$ cat src/rtl/acc_en_seq.sv
// acc_en_seq
// Enable sequencer for the accelerator clock/reset controller. Converts
// single-cycle enable/disable requests into a clean core_en_o level, waits
// for the downstream reset-release delay on the way up, and on the way down
// drains the accelerator (idle or timeout) and then holds enable low for a
// cool-down period.
//
// Ports:
//   clk_i           ungated domain clock
//   reset_n_i       asynchronous active-low reset
//   req_en_i        single-cycle start request
//   req_dis_i       single-cycle stop request
//   acc_idle_i      accelerator drained/idle (level, clk_i synchronous)
//   timeout_limit_i stop timeout in cycles, 0 disables the timeout
//   core_en_o       enable to the clock/reset controller
//   stop_req_o      drain request to the accelerator
//   running_o       core is out of reset and operational
//   busy_o          a start/stop transition is in progress
//   timeout_o       sticky: the last stop was forced by timeout
module acc_en_seq #(
  parameter int unsigned RUN_DELAY = 12,
  parameter int unsigned OFF_HOLD  = 4,
  parameter int unsigned TO_W      = 16
) (
  input  logic            clk_i,
  input  logic            reset_n_i,
  input  logic            req_en_i,
  input  logic            req_dis_i,
  input  logic            acc_idle_i,
  input  logic [TO_W-1:0] timeout_limit_i,
  output logic            core_en_o,
  output logic            stop_req_o,
  output logic            running_o,
  output logic            busy_o,
  output logic            timeout_o
);

  // Shared delay counter only ever holds RUN_DELAY-1 or OFF_HOLD-1.
  localparam int unsigned HOLD_MAX = (RUN_DELAY > OFF_HOLD) ? RUN_DELAY : OFF_HOLD;
  localparam int unsigned DLY_W    = (HOLD_MAX > 2) ? $clog2(HOLD_MAX) : 1;
  localparam logic [DLY_W-1:0] RUN_LOAD = DLY_W'(RUN_DELAY - 1);
  localparam logic [DLY_W-1:0] OFF_LOAD = DLY_W'(OFF_HOLD - 1);

  typedef enum logic [2:0] {
    ST_OFF,
    ST_STARTING,
    ST_RUN,
    ST_STOPPING,
    ST_COOLDOWN
  } state_e;

  state_e          state_q, state_d;
  logic [DLY_W-1:0] dly_q, dly_d;
  logic [TO_W-1:0]  to_q, to_d;
  logic             dis_pend_q, dis_pend_d;
  logic             en_pend_q, en_pend_d;
  logic             timeout_d;

  // State, counters and registered outputs.
  always_ff @(posedge clk_i or negedge reset_n_i) begin
    if (!reset_n_i) begin
      state_q    <= ST_OFF;
      dly_q      <= '0;
      to_q       <= '0;
      dis_pend_q <= 1'b0;
      en_pend_q  <= 1'b0;
      core_en_o  <= 1'b0;
      stop_req_o <= 1'b0;
      running_o  <= 1'b0;
      busy_o     <= 1'b0;
      timeout_o  <= 1'b0;
    end else begin
      state_q    <= state_d;
      dly_q      <= dly_d;
      to_q       <= to_d;
      dis_pend_q <= dis_pend_d;
      en_pend_q  <= en_pend_d;
      timeout_o  <= timeout_d;
      // Outputs are a pure function of the next state, so they change on
      // the same edge as the state itself.
      core_en_o  <= (state_d == ST_STARTING) || (state_d == ST_RUN) ||
                    (state_d == ST_STOPPING);
      stop_req_o <= (state_d == ST_STOPPING);
      running_o  <= (state_d == ST_RUN) || (state_d == ST_STOPPING);
      busy_o     <= (state_d == ST_STARTING) || (state_d == ST_STOPPING) ||
                    (state_d == ST_COOLDOWN);
    end
  end

  // Next-state, counter and pending-flag logic.
  always_comb begin
    state_d    = state_q;
    dly_d      = dly_q;
    to_d       = to_q;
    dis_pend_d = dis_pend_q;
    en_pend_d  = en_pend_q;
    timeout_d  = timeout_o;

    case (state_q)
      ST_OFF: begin
        // A simultaneous enable and disable cancel each other here.
        if (req_en_i && !req_dis_i) begin
          state_d   = ST_STARTING;
          dly_d     = RUN_LOAD;
          timeout_d = 1'b0;
        end
      end

      ST_STARTING: begin
        if (req_dis_i) begin
          dis_pend_d = 1'b1;
        end
        if (dly_q == '0) begin
          state_d = ST_RUN;
        end else begin
          dly_d = dly_q - DLY_W'(1);
        end
      end

      ST_RUN: begin
        if (req_dis_i || dis_pend_q) begin
          state_d    = ST_STOPPING;
          to_d       = timeout_limit_i;
          dis_pend_d = 1'b0;
        end
      end

      ST_STOPPING: begin
        // Idle has priority over an expiring timeout in the same cycle.
        if (acc_idle_i) begin
          state_d = ST_COOLDOWN;
          dly_d   = OFF_LOAD;
        end else if (to_q != '0) begin
          to_d = to_q - TO_W'(1);
          if (to_q == TO_W'(1)) begin
            state_d   = ST_COOLDOWN;
            dly_d     = OFF_LOAD;
            timeout_d = 1'b1;
          end
        end
      end

      ST_COOLDOWN: begin
        if (dly_q != '0) begin
          dly_d = dly_q - DLY_W'(1);
          if (req_en_i) begin
            en_pend_d = 1'b1;
          end
        end else if (en_pend_q || req_en_i) begin
          // Restart straight from the end of the hold, as if from OFF.
          state_d   = ST_STARTING;
          dly_d     = RUN_LOAD;
          timeout_d = 1'b0;
          en_pend_d = 1'b0;
        end else begin
          state_d = ST_OFF;
        end
      end

      default: begin
        state_d = ST_OFF;
      end
    endcase
  end

endmodule

$ cat config.mk
export PLATFORM = ihp-sg13g2
export DESIGN_NAME = acc_en_seq
export DESIGN_NICKNAME = d
export VERILOG_FILES = /design/src/rtl/acc_en_seq.sv
export SDC_FILE = /design/constraint.sdc
export NUM_CORES = 1
export LEC_CHECK = 0
export BUFFER_PORTS_ARGS = -buffer_cell sg13g2_buf_2
export CORE_MARGIN = 20
export CORE_UTILIZATION = 35
export CTS_BUF_LIST = sg13g2_buf_16
export DETAILED_ROUTE_END_ITERATION = 7
export HOLD_SLACK_MARGIN = 0.08
export SKIP_LAST_GASP = 1
export SYNTH_ARGS = -nofsm -noshare
export SYNTH_HDL_FRONTEND = slang
export SYNTH_SLANG_ARGS = --single-unit
$ cat constraint.sdc
create_clock -name clk_i -period 1.9 [get_ports clk_i]
set_input_delay 0.285 -clock clk_i [delete_from_list [all_inputs] [get_ports clk_i]]
set_output_delay 0.285 -clock clk_i [all_outputs]
set_load 0.02 [all_outputs]
# Yosys cells after proc, flatten, opt, wreduce, memory -nomap -nowiden

Cells that the tools add are included.

Output and inout port bits: 5
Flip-flop bits (word level): 30
Logic and storage cells: 90
Input bits: 21

Reductions and logical operators: 23
Add/sub/neg operators: 2
Equal/unequal tests: 22
Mux-type cells: 33

Operator list:

| cell                                                                   | number |
|---|---|
| 16-bit 2-to-1 mux                                                      | 3 |
| 16-bit one-hot mux with 2 select lines                                 | 1 |
| 4-bit 2-to-1 mux                                                       | 7 |
| 3-bit 2-to-1 mux                                                       | 7 |
| 2-bit != test, second input constant                                   | 10 |
| 16-bit by 1-bit equality test with 1-bit output, second input constant | 1 |
| 4-bit one-hot mux with 4 select lines                                  | 1 |
| 16-bit nonzero test                                                    | 1 |
| 16-bit by 1-bit subtractor with 16-bit output, second input constant   | 1 |
| 3-bit one-hot mux with 5 select lines                                  | 1 |
| 3-bit by 2-bit equality test with 1-bit output, second input constant  | 4 |
| 1-bit 2-to-1 mux                                                       | 11 |
| 3-bit != test, second input constant                                   | 3 |
| 4-bit nonzero test                                                     | 2 |
| 1-bit logical OR                                                       | 7 |
| 7-bit AND reduction                                                    | 1 |
| 3-bit by 1-bit equality test with 1-bit output, second input constant  | 2 |
| 3-bit equality test, second input constant                             | 2 |
| 3-bit AND reduction                                                    | 2 |
| 6-bit AND reduction                                                    | 1 |
| 2-bit nonzero test                                                     | 3 |
| 4-bit zero test                                                        | 1 |
| 4-bit AND reduction                                                    | 1 |
| 4-bit by 1-bit subtractor with 4-bit output, second input constant     | 1 |
| 6 further kinds                                                        | 6 |

# Depth between registers and ports, before layout

Gate-level depths: netlist (run 1).

Word-level depth: 8
Mapped depth: 7
Gate-level depth less buffers: 5

# Worst setup path before layout (run 1)

Ideal clock, no wire load.

Path type: flip-flop to flip-flop
Start point: register to_q[5]
End point: register to_q[12]
Clock period less this slack: 1,305 ps
Arrival time: 1,183 ps
Data required time: 1,778 ps
Library setup time: 122 ps
Cell stages (with the launch flop): 7
Path buffers: 1
Slack: 595 ps
Path through: dfrbpq_1 > nor4_2 > nand4_1 > nor3_2 > nand2b_2 > buf_8 > o21ai_1

Longest elaborated chain between the ends: 4
Elaborated cells on any way between the ends: 7
Classes of those cells: add/sub: 1; eq/ne: 1; mux: 3; reduce/logical: 2

Ends and longest elaborated chain:

| item                                          | line | text |
|---|---|---|
| start, declared                               | 54   | `logic [TO_W-1:0] to_q, to_d;` |
| start signal, assigned                        | 75   | `to_q <= to_d;` |
| 16-bit by 1-bit subtractor with 16-bit output | 134  | `to_d = to_q - TO_W'(1);` |
| 16-bit 2-to-1 mux                             | 133  | `end else if (to_q != '0) begin` |
| 16-bit 2-to-1 mux                             | 130  | `if (acc_idle_i) begin` |
| 16-bit one-hot mux with 2 select lines        | 99   | `case (state_q)` |

Several ways; a longest one is shown, not always the timed one. The select of a mux whose other input is x is not followed.
A chain may end at the register's enable or synchronous reset.

# Worst setup path in the final report (run 1)

Ends and elaborated chain as after synthesis.

==> results of run 1 <==
-- cell families (layout without fill, tap and decap cells) --
| kind of cell | after synthesis | in the layout | synth area share, % |
|---|---|---|---|
| and+or+nand+nor | 90 | 90 | 26.67 |
| AOI/OAI and AO/OA | 84 | 84 | 24.49 |
| DFF | 29 | 29 | 43.51 |
| buffers and inverters | 26 | 70 | 5.334 |
-- report_power, final --
part	switching, W	internal [W]	total, W
Combinational	0.000482	0.000323	0.000805
Sequential	0.000167	0.00120	0.00137
Clock	0.000231	0.000690	0.000922
Total	0.000881	0.00221	0.00309
-- sequential cells by signal (all words and copies together) (netlist names) --
signal and count:
dis_pend_q 1, state_q 2, dly_q 4, core_en_o 1, timeout_o 1, running_o 1
busy_o 1, to_q 16, en_pend_q 1, stop_req_o 1
-- synth_stat cells, drive strengths merged --
cell / number
or4: 6
o21ai: 50
and3: 1
nor4: 8
nand3: 5
nand2b: 12
a221oi: 1
dfrbpq: 29
nor2: 21
buf: 9
a21oi: 19
or2: 3
or3: 4
nand3b: 3
a22oi: 10
inv: 17
nand2: 9
nor3: 8
nor2b: 1
nand4: 1
and2: 8
a21o: 4
-- worst paths after layout --
kind / end / startpoint / slack, ns / depth (start not counted)
worst max-delay path: to_q[12] / to_q[5] / 0.42 / 6
worst min-delay path: timeout_o / timeout_o / 0.28 / 2
worst max register to register: to_q[12] / to_q[5] / 0.42 / 6
worst min register to register: timeout_o / timeout_o / 0.28 / 2
max in group asynchronous: to_q[13] / reset_n_i / 1.11 / 3
min in group asynchronous: timeout_o / reset_n_i / 0.35 / 1
-- layer usage --
metal / track usage, % / wire length, µm / share of wire, % / vias to the layer above
Metal1: - / - / - / 929
Metal2: 13.13 / 3446 / 52 / 794
Metal3: 8.545 / 3069 / 46 / 15
Metal5: 0 / 0 / 0 / -
Metal4: 0.05130 / 125 / 1.9 / 0
-- final cells by class --
cell class | count | area (µm²)
fill | 561 | 4752
multi-input combinational | 174 | 1671
sequential | 29 | 1421
clock buffer | 9 | 408.2
timing repair buffer | 41 | 348.4
inverter | 17 | 92.53
clock inverter | 3 | 16.33
-- critical path, delay by kind of cell (launching register included) --
kind,cells,cell delay (ns)
AND/OR/NAND/NOR,4,0.89
flip-flops,1,0.20
buffers and inverters,1,0.17
AO/OA/AOI/OAI,1,0.09
-- through the flow --
stage                     total power (W)  util (%)  area (µm²)  setup WS (ns)
final                            0.003094     45.44        3957         0.4211
after global routing             0.003267     45.44        3957         0.2944
after CTS                        0.003111     45.44        3957         0.4265
after detailed placement         0.002168     40.56        3533         0.4360
after global placement           0.002152     40.56        3533         0.4897
after floorplan                  0.001933         -        3266         0.5947
-- cells in the final DEF, fill, tap and decap left out, drive strengths merged, types with 5 or more instances in the layout --
cell type  count
o21ai         50
buf           50
dfrbpq        29
nor2          21
inv           20
a21oi         19
nand2b        12
a22oi         10
nand2          9
and2           8
nor4           8
nor3           8
or4            6
nand3          5
==> metrics.yaml, run 1 <==
slowest_delay_ns: 0.32
antenna_found_initial: 0
ys_seq_elements: 29
cts.sinks: 29
vias_per_cell: 6.366
status: "complete, no violations"
critPathArrivalTime_ns: 1.51
area_growth_pct: 21.17
crit_chain: "nor4_2 > nand4_1 > nor3_2 > nand2b_2 > buf_2 > o21ai_1"
design.core.area_mm2: 0.008709
cts.path.max_buffers: 2
clock_latency_ns: 0.16
setup_viol: 0
yosysTopAreaCellShare_pct: 43.51
place_hpwl_mm: 5.040
vdd_ir_drop_max_v: 0.006366
synth_area_leaders: "dfrbpq_1 44%, o21ai_1 14%, a21oi_1 5.3%"
finalClockSkew_ns: 0.001803
seq_area_frac_synth_pct: 43.51
ctsHoldBuffers: 0
cp_slowest_cell: "nand4_1"
final_nets: 293
first_iter_violations: 82
grt_max_degree: 9
cts_tree: "built"
row_count: 24
place_congestion: 0.4844
synth_nets: 250
required_ns: 1.93
die_w_um: 136.6
min_period_ns: 1.479
yosysTopAreaCell: "dfrbpq_1"
worst_hold_slack_ns: 0.2846
synth_warnings: 1
first_pass_iters: 4
grt_pass1_wl_mm: 10.68
drv_cap: 0
syn_inst: 229
finalHoldViolCount: 0
critPathLaunchType: "flip-flop"
synth_area_per_cell_um2: 14.26
n_antenna_cell: 0
htreeDepth: 3
drc: 0
max_freq_mhz: 676.2
rsz0062_at_grt: "no"
cellLeakagePower_nw: 315.6
hold_class: "reg -> reg"
dieArea_mm2: 0.01866
cp-end-kind: "flip-flop"
tap_cells: 0
synth_cell_types: 26
drv_fanout: 0
cts.clk_slew.worst_paths_ns: 0.02
cts_setup_buffers: 0
grt_pass1_vias: 1829
start_util_pct: 37.50
io_pins: 26
wl_mm: 6.641
dp_cells: 261
cts-resized-gates: 0
globalRouteTotalUtil_pct: 5.297
drive_gt1_share_pct: 15.02
portBuffers: 25
ant_nets: 0
netlist_area_mm2: 0.003266
die_h_um: 136.6
wl_per_cell_um: 24.33
min_period_over_period_pct: 77.83
crit_type: "reg -> reg"
cts_root_buf: "buf_16"
grt_remaining_overflow: 0
max-slew-margin-rel_pct: 82.72
slew_viol_final: 0
worstPathMaxFanout: 8
setup_tns_ns: 0
p_per_area_mw_per_mm2: 781.9
finalNonFillerCells: 273
vias: 1738
cts_buffers: 9
tightest_slew_ns: 0.4332
(Power assumes the default switching activity.)
==> run 2, diff against run 1 <==
--- a/config.mk
+++ b/config.mk
@@ -5,6 +5,7 @@
 export SDC_FILE = /design/constraint.sdc
 export NUM_CORES = 1
 export LEC_CHECK = 0
+export ABC_AREA = 1
 export BUFFER_PORTS_ARGS = -buffer_cell sg13g2_buf_2
 export CORE_MARGIN = 20
 export CORE_UTILIZATION = 35
==> constraint.sdc (replaced) <==
create_clock -name clk_i -period 1.5 [get_ports clk_i]
set_input_delay 0.225 -clock clk_i [delete_from_list [all_inputs] [get_ports clk_i]]
set_output_delay 0.225 -clock clk_i [all_outputs]
set_load 0.02 [all_outputs]
==> metrics.yaml, run 2 <==
status: "complete, no violations"
cts_tree: "built"
htreeDepth: 3
cp_slowest_cell: "nor2_1"
seq_area_frac_synth_pct: 43.99
ys_seq_elements: 29
slew_viol_final: 0
synth_comb_area_leader: "simple AND/OR/NAND/NOR gates"
yosysMostFrequentCell: "nand2_1"
synth_mux_area_share_pct: 0
synth_top_flop_cell: "dfrbpq_1"
die_w_um: 136.1
grt_pass1_vias: 1742
wl_per_cell_um: 19.60
min_period_over_period_pct: 86.82
ant_nets: 0
p_per_area_mw_per_mm2: 1011
wl_mm: 5.861
min-delay-start: "to_q[11]"
drv_fanout: 0
drc: 0
required_ns: 1.54
setup_tns_ns: 0
rsz0062_at_grt: "no"
drv_cap: 0
netlist_area_mm2: 0.003230
dieArea_mm2: 0.01851
grt_remaining_overflow: 0
ctsHoldBuffers: 0
cts_buffers: 9
cp-end-kind: "flip-flop"
synth_common_cells: "76 x nand2_1, 31 x nor2_1, 29 x dfrbpq_1"
synth_cell_types: 23
place_congestion: 0.4862
grt_busiest_layer: "Metal2"
rr_worst_depth: 9
drive_gt1_share_pct: 14.72
crit_chain: "inv_1 > nand3_1 > nor2_1 > nand2_1 > nand2_2 > buf_1 > nand2_1 > nor2b_1 > nor2_1"
row_count: 24
cts_setup_buffers: 0
finalHoldViolCount: 0
portBuffers: 25
vdd_ir_drop_max_v: 0.007503
critPathLaunchType: "flip-flop"
syn_inst: 252
critPathArrivalTime_ns: 1.34
grt_util_metal3_pct: 8.484
tap_cells: 0
cts_root_buf: "buf_16"
grt_use_metal4_pct: 0
io_pins: 26
first_pass_iters: 4
cts.sinks: 29
timing.rr.start: "state_q[2]"
top_register: "to_q"
crit_start: "state_q[2]"
worstPathMaxFanout: 8
cts.clk_slew.worst_paths_ns: 0.02
tightest_slew_ns: 0.2308
yosys.area_share.xor_xnor_pct: 1.348
slowest_delay_ns: 0.19
largest_reg_flops: 16
final_cell_mix: "76 x nand2_1, 31 x nor2_1, 29 x dfrbpq_1"
synth_warnings: 1
antenna_found_initial: 0
worst-path-stages: 9
grtUsagemetal2_pct: 10.88
final_util_pct: 45.46
hold_class: "reg -> reg"
vias: 1654
crit_type: "reg -> reg"
largestRegisters: "to_q (16), dly_q (4), state_q (2)"
finalClockSkew_ns: 0.003490
cts.path.max_buffers: 2
synth_area_per_cell_um2: 12.82
yosysTopAreaCellShare_pct: 43.99
globalRouteTotalUtil_pct: 4.780
final_common_cell: "nand2_1"
holdPathStages: 2
yosysTopAreaCell: "dfrbpq_1"
synth_compound_area_share_pct: 10.28
design.core.area_mm2: 0.008666
n_antenna_cell: 0
synth_area_leaders: "dfrbpq_1 44%, nand2_1 17%, nor2_1 7.0%"
first_iter_violations: 146
synth_nets: 273
max-slew-margin-rel_pct: 90.79
synthSimpleGateAreaFrac_pct: 38.88
start_util_pct: 37.27
path_buf_inv: 2
max_freq_mhz: 767.9
cts-resized-gates: 0
final_nets: 319
min_period_ns: 1.302
clock_latency_ns: 0.16
grt_pass1_wl_mm: 9.633
place_hpwl_mm: 4.599
cellLeakagePower_nw: 314.9
cp_top_family: "simple AND/OR/NAND/NOR gates"
setup_viol: 0
area_growth_pct: 21.97
die_h_um: 136.1
grt_max_degree: 9
vias_per_cell: 5.532
## run 2: cell families after synthesis
group,Yosys count
AO/OA/AOI/OAI,35
XOR/XNOR,3
buffers and inverters,28
flip-flops,29
AND/OR/NAND/NOR,157
## run 2: worst paths after layout
check | to | slack [ns]
max | to_q[11] | 0.20
min | to_q[11] | 0.28
max reg2reg | to_q[11] | 0.20
min reg2reg | to_q[11] | 0.28
max in group asynchronous | state_q[2] | 0.89
min in group asynchronous | to_q[14] | 0.31
## run 2: metrics by stage
step | total power [W] | cells | hold WS, ns | setup WS (ns) | cell area [µm²]
2_1_floorplan | 0.002530 | 252 | 0.2597 | 0.4318 | 3230
3_3_place_gp | 0.002804 | 287 | 0.2734 | 0.2072 | 3514
3_5_place_dp | 0.002816 | 287 | 0.2765 | 0.1945 | 3514
4_1_cts | 0.004003 | 299 | 0.2684 | 0.1734 | 3939
5_1_grt | 0.004223 | 299 | 0.2787 | 0.01761 | 3939
6_report | 0.003982 | 299 | 0.2813 | 0.1977 | 3939
## run 2: worst min-delay path, delay by kind of cell, from the launching register on
family	cells	cell delay, ns
AO/OA/AOI/OAI	1	0.04
AND/OR/NAND/NOR	1	0.03
flip-flops	1	0.18
## run 2: cell type report
type,instances,area [µm²]
multi-input combinational,195,1631
sequential,29,1421
inverter,23,127.0
fill,547,4727
clock buffer,9,408.2
timing repair buffer,40,335.7
clock inverter,3,16.33
## run 2: power breakdown
part | total [W] | internal, W | switching, W
combinational | 0.00110 | 0.000443 | 0.000657
clock | 0.00118 | 0.000875 | 0.000300
sequential | 0.00171 | 0.00154 | 0.000168
total | 0.00398 | 0.00286 | 0.00113
## run 2: metal layers
layer   vias up  routed length [µm]
Metal4        0                  62
Metal1      919                   -
Metal5        -                   0
Metal2      715                2960
Metal3       20                2838
==> run 3, diff against run 2 <==
--- a/config.mk
+++ b/config.mk
@@ -12,6 +12,7 @@
 export CTS_BUF_LIST = sg13g2_buf_16
 export DETAILED_ROUTE_END_ITERATION = 7
 export HOLD_SLACK_MARGIN = 0.08
+export PLACE_DENSITY = 0.59
 export SKIP_LAST_GASP = 1
 export SYNTH_ARGS = -nofsm -noshare
 export SYNTH_HDL_FRONTEND = slang
==> metrics.yaml, run 3 (synthesis results as in run 2) <==
status: "complete, no violations"
final_cell_mix: "76 x nand2_1, 31 x nor2_1, 29 x dfrbpq_1"
drc: 0
vias: 1699
min_period_over_period_pct: 84.27
grt_use_metal4_pct: 0
io_pins: 26
seqPwrFrac_pct: 42.7
grt_remaining_overflow: 0
cts_tree: "built"
htreeDepth: 3
largest_reg_flops: 16
globalRouteTotalUtil_pct: 4.864
drive_gt1_share_pct: 15.44
critPathLaunchType: "flip-flop"
first_pass_iters: 4
rr_worst_depth: 10
cts.path.max_buffers: 2
final_common_cell: "nand2_1"
place_hpwl_mm: 4.755
place_area_mm2: 0.003516
place_congestion: 0.4864
wl_mm: 6.007
grt_busiest_layer: "Metal2"
largestRegisters: "to_q (16), dly_q (4), state_q (2)"
cp-end-kind: "flip-flop"
cellLeakagePower_nw: 315.9
vias_per_cell: 5.701
dp_cells: 286
portBuffers: 25
vdd_ir_drop_max_v: 0.009667
combPwrFrac_pct: 28.0
p_switching_w: 0.001133
final_nets: 318
cts.clk_slew.worst_paths_ns: 0.02
cts_setup_buffers: 0
p_sw_share_pct: 28.38
row_count: 24
ant_nets: 0
area_growth_pct: 22.02
top_register: "to_q"
start_util_pct: 37.27
grt_util_metal3_pct: 8.268
p_per_area_mw_per_mm2: 1013
finalHoldViolCount: 0
tightest_slew_ns: 0.2884
timing.rr.start: "state_q[2]"
intPower_w: 0.002860
required_ns: 1.54
min_period_ns: 1.264
max-slew-margin-rel_pct: 88.50
finalNonFillerCells: 298
cts-resized-gates: 0
nFillCells: 551
drv_cap: 0
cts.sinks: 29
finalClockSkew_ns: 0.001378
postLayoutCellArea_mm2: 0.003941
worst_hold_slack_ns: 0.2775
design.core.area_mm2: 0.008666
worstPathMaxFanout: 8
critPathArrivalTime_ns: 1.30
reg2reg_slack_ns: 0.24
slew_viol_final: 0
cts_buffers: 9
antenna_found_initial: 0
rsz0062_at_grt: "no"
cts_root_buf: "buf_16"
first_iter_violations: 87
drv_fanout: 0
grt_max_degree: 9
grtUsagemetal2_pct: 11.55
wl_per_cell_um: 20.16
n_antenna_cell: 0
setup_viol: 0
max_freq_mhz: 791.1
grt_pass1_wl_mm: 9.878
die_h_um: 136.1
clock_latency_ns: 0.16
dieArea_mm2: 0.01851
setup_tns_ns: 0
crit_type: "reg -> reg"
rr_endpoint: "to_q[15]"
grt_pass1_vias: 1743
die_w_um: 136.1
tap_cells: 0
hold_class: "in -> async"
clockPowerShare_pct: 29.3
ctsHoldBuffers: 0
[run 3: cell count changes in the layout (fill, tap and decap cells not counted), sizes merged]
cell  previous run  this run
buf             49        48
[run 3: critical path: stages (launching register included)]
cell,delay [ns]
dfrbpq_1,0.17
inv_1,0.08
nand3_1,0.13
nor2_1,0.17
nand2_1,0.10
nand2_2,0.09
buf_4,0.15
buf_1,0.11
nand2b_1,0.07
nand2_1,0.04
nand2_1,0.04
[run 3: metrics by stage]
stage	util, %	setup WS, ns	total power, W
after floorplan	-	0.4318	0.002530
after global placement	40.58	0.2574	0.002817
after detailed placement	40.58	0.2463	0.002828
after CTS	45.48	0.2350	0.004014
after global routing	45.48	0.04460	0.004232
final	45.48	0.2360	0.003993
[run 3: power by group through the flow]
stage	Combinational, W	Clock (W)	Sequential (W)
5_1_grt	0.00128	0.00122	0.00173
2_1_floorplan	0.000832	0	0.00170
4_1_cts	0.00112	0.00119	0.00170
3_5_place_dp	0.00112	0	0.00171
6_report	0.00112	0.00117	0.00170
3_3_place_gp	0.00111	0	0.00171
[run 3: cell type report]
type / instances / area [µm²] / area share, %
inverter: 23 / 127.0 / 3.223
multi-input combinational: 195 / 1631 / 41.39
clock buffer: 9 / 408.2 / 10.36
timing repair buffer: 39 / 337.5 / 8.564
sequential: 29 / 1421 / 36.05
clock inverter: 3 / 16.33 / 0.4144
[run 3: how the worst max path moves through the flow]
stage / startpoint / end
final: state_q[2] / to_q[15]
after global placement: running_o / to_q[9]
after floorplan: to_q[0] / to_q[0]
after global routing: state_q[2] / to_q[15]
after detailed placement: state_q[2] / to_q[15]
after CTS: state_q[2] / to_q[15]
[run 3: per-layer routing]
layer   part of all wire (%)  wire length [µm]
Metal2                    52              3145
Metal4                   1.1                65
Metal3                    47              2796
Metal5                     0                 0
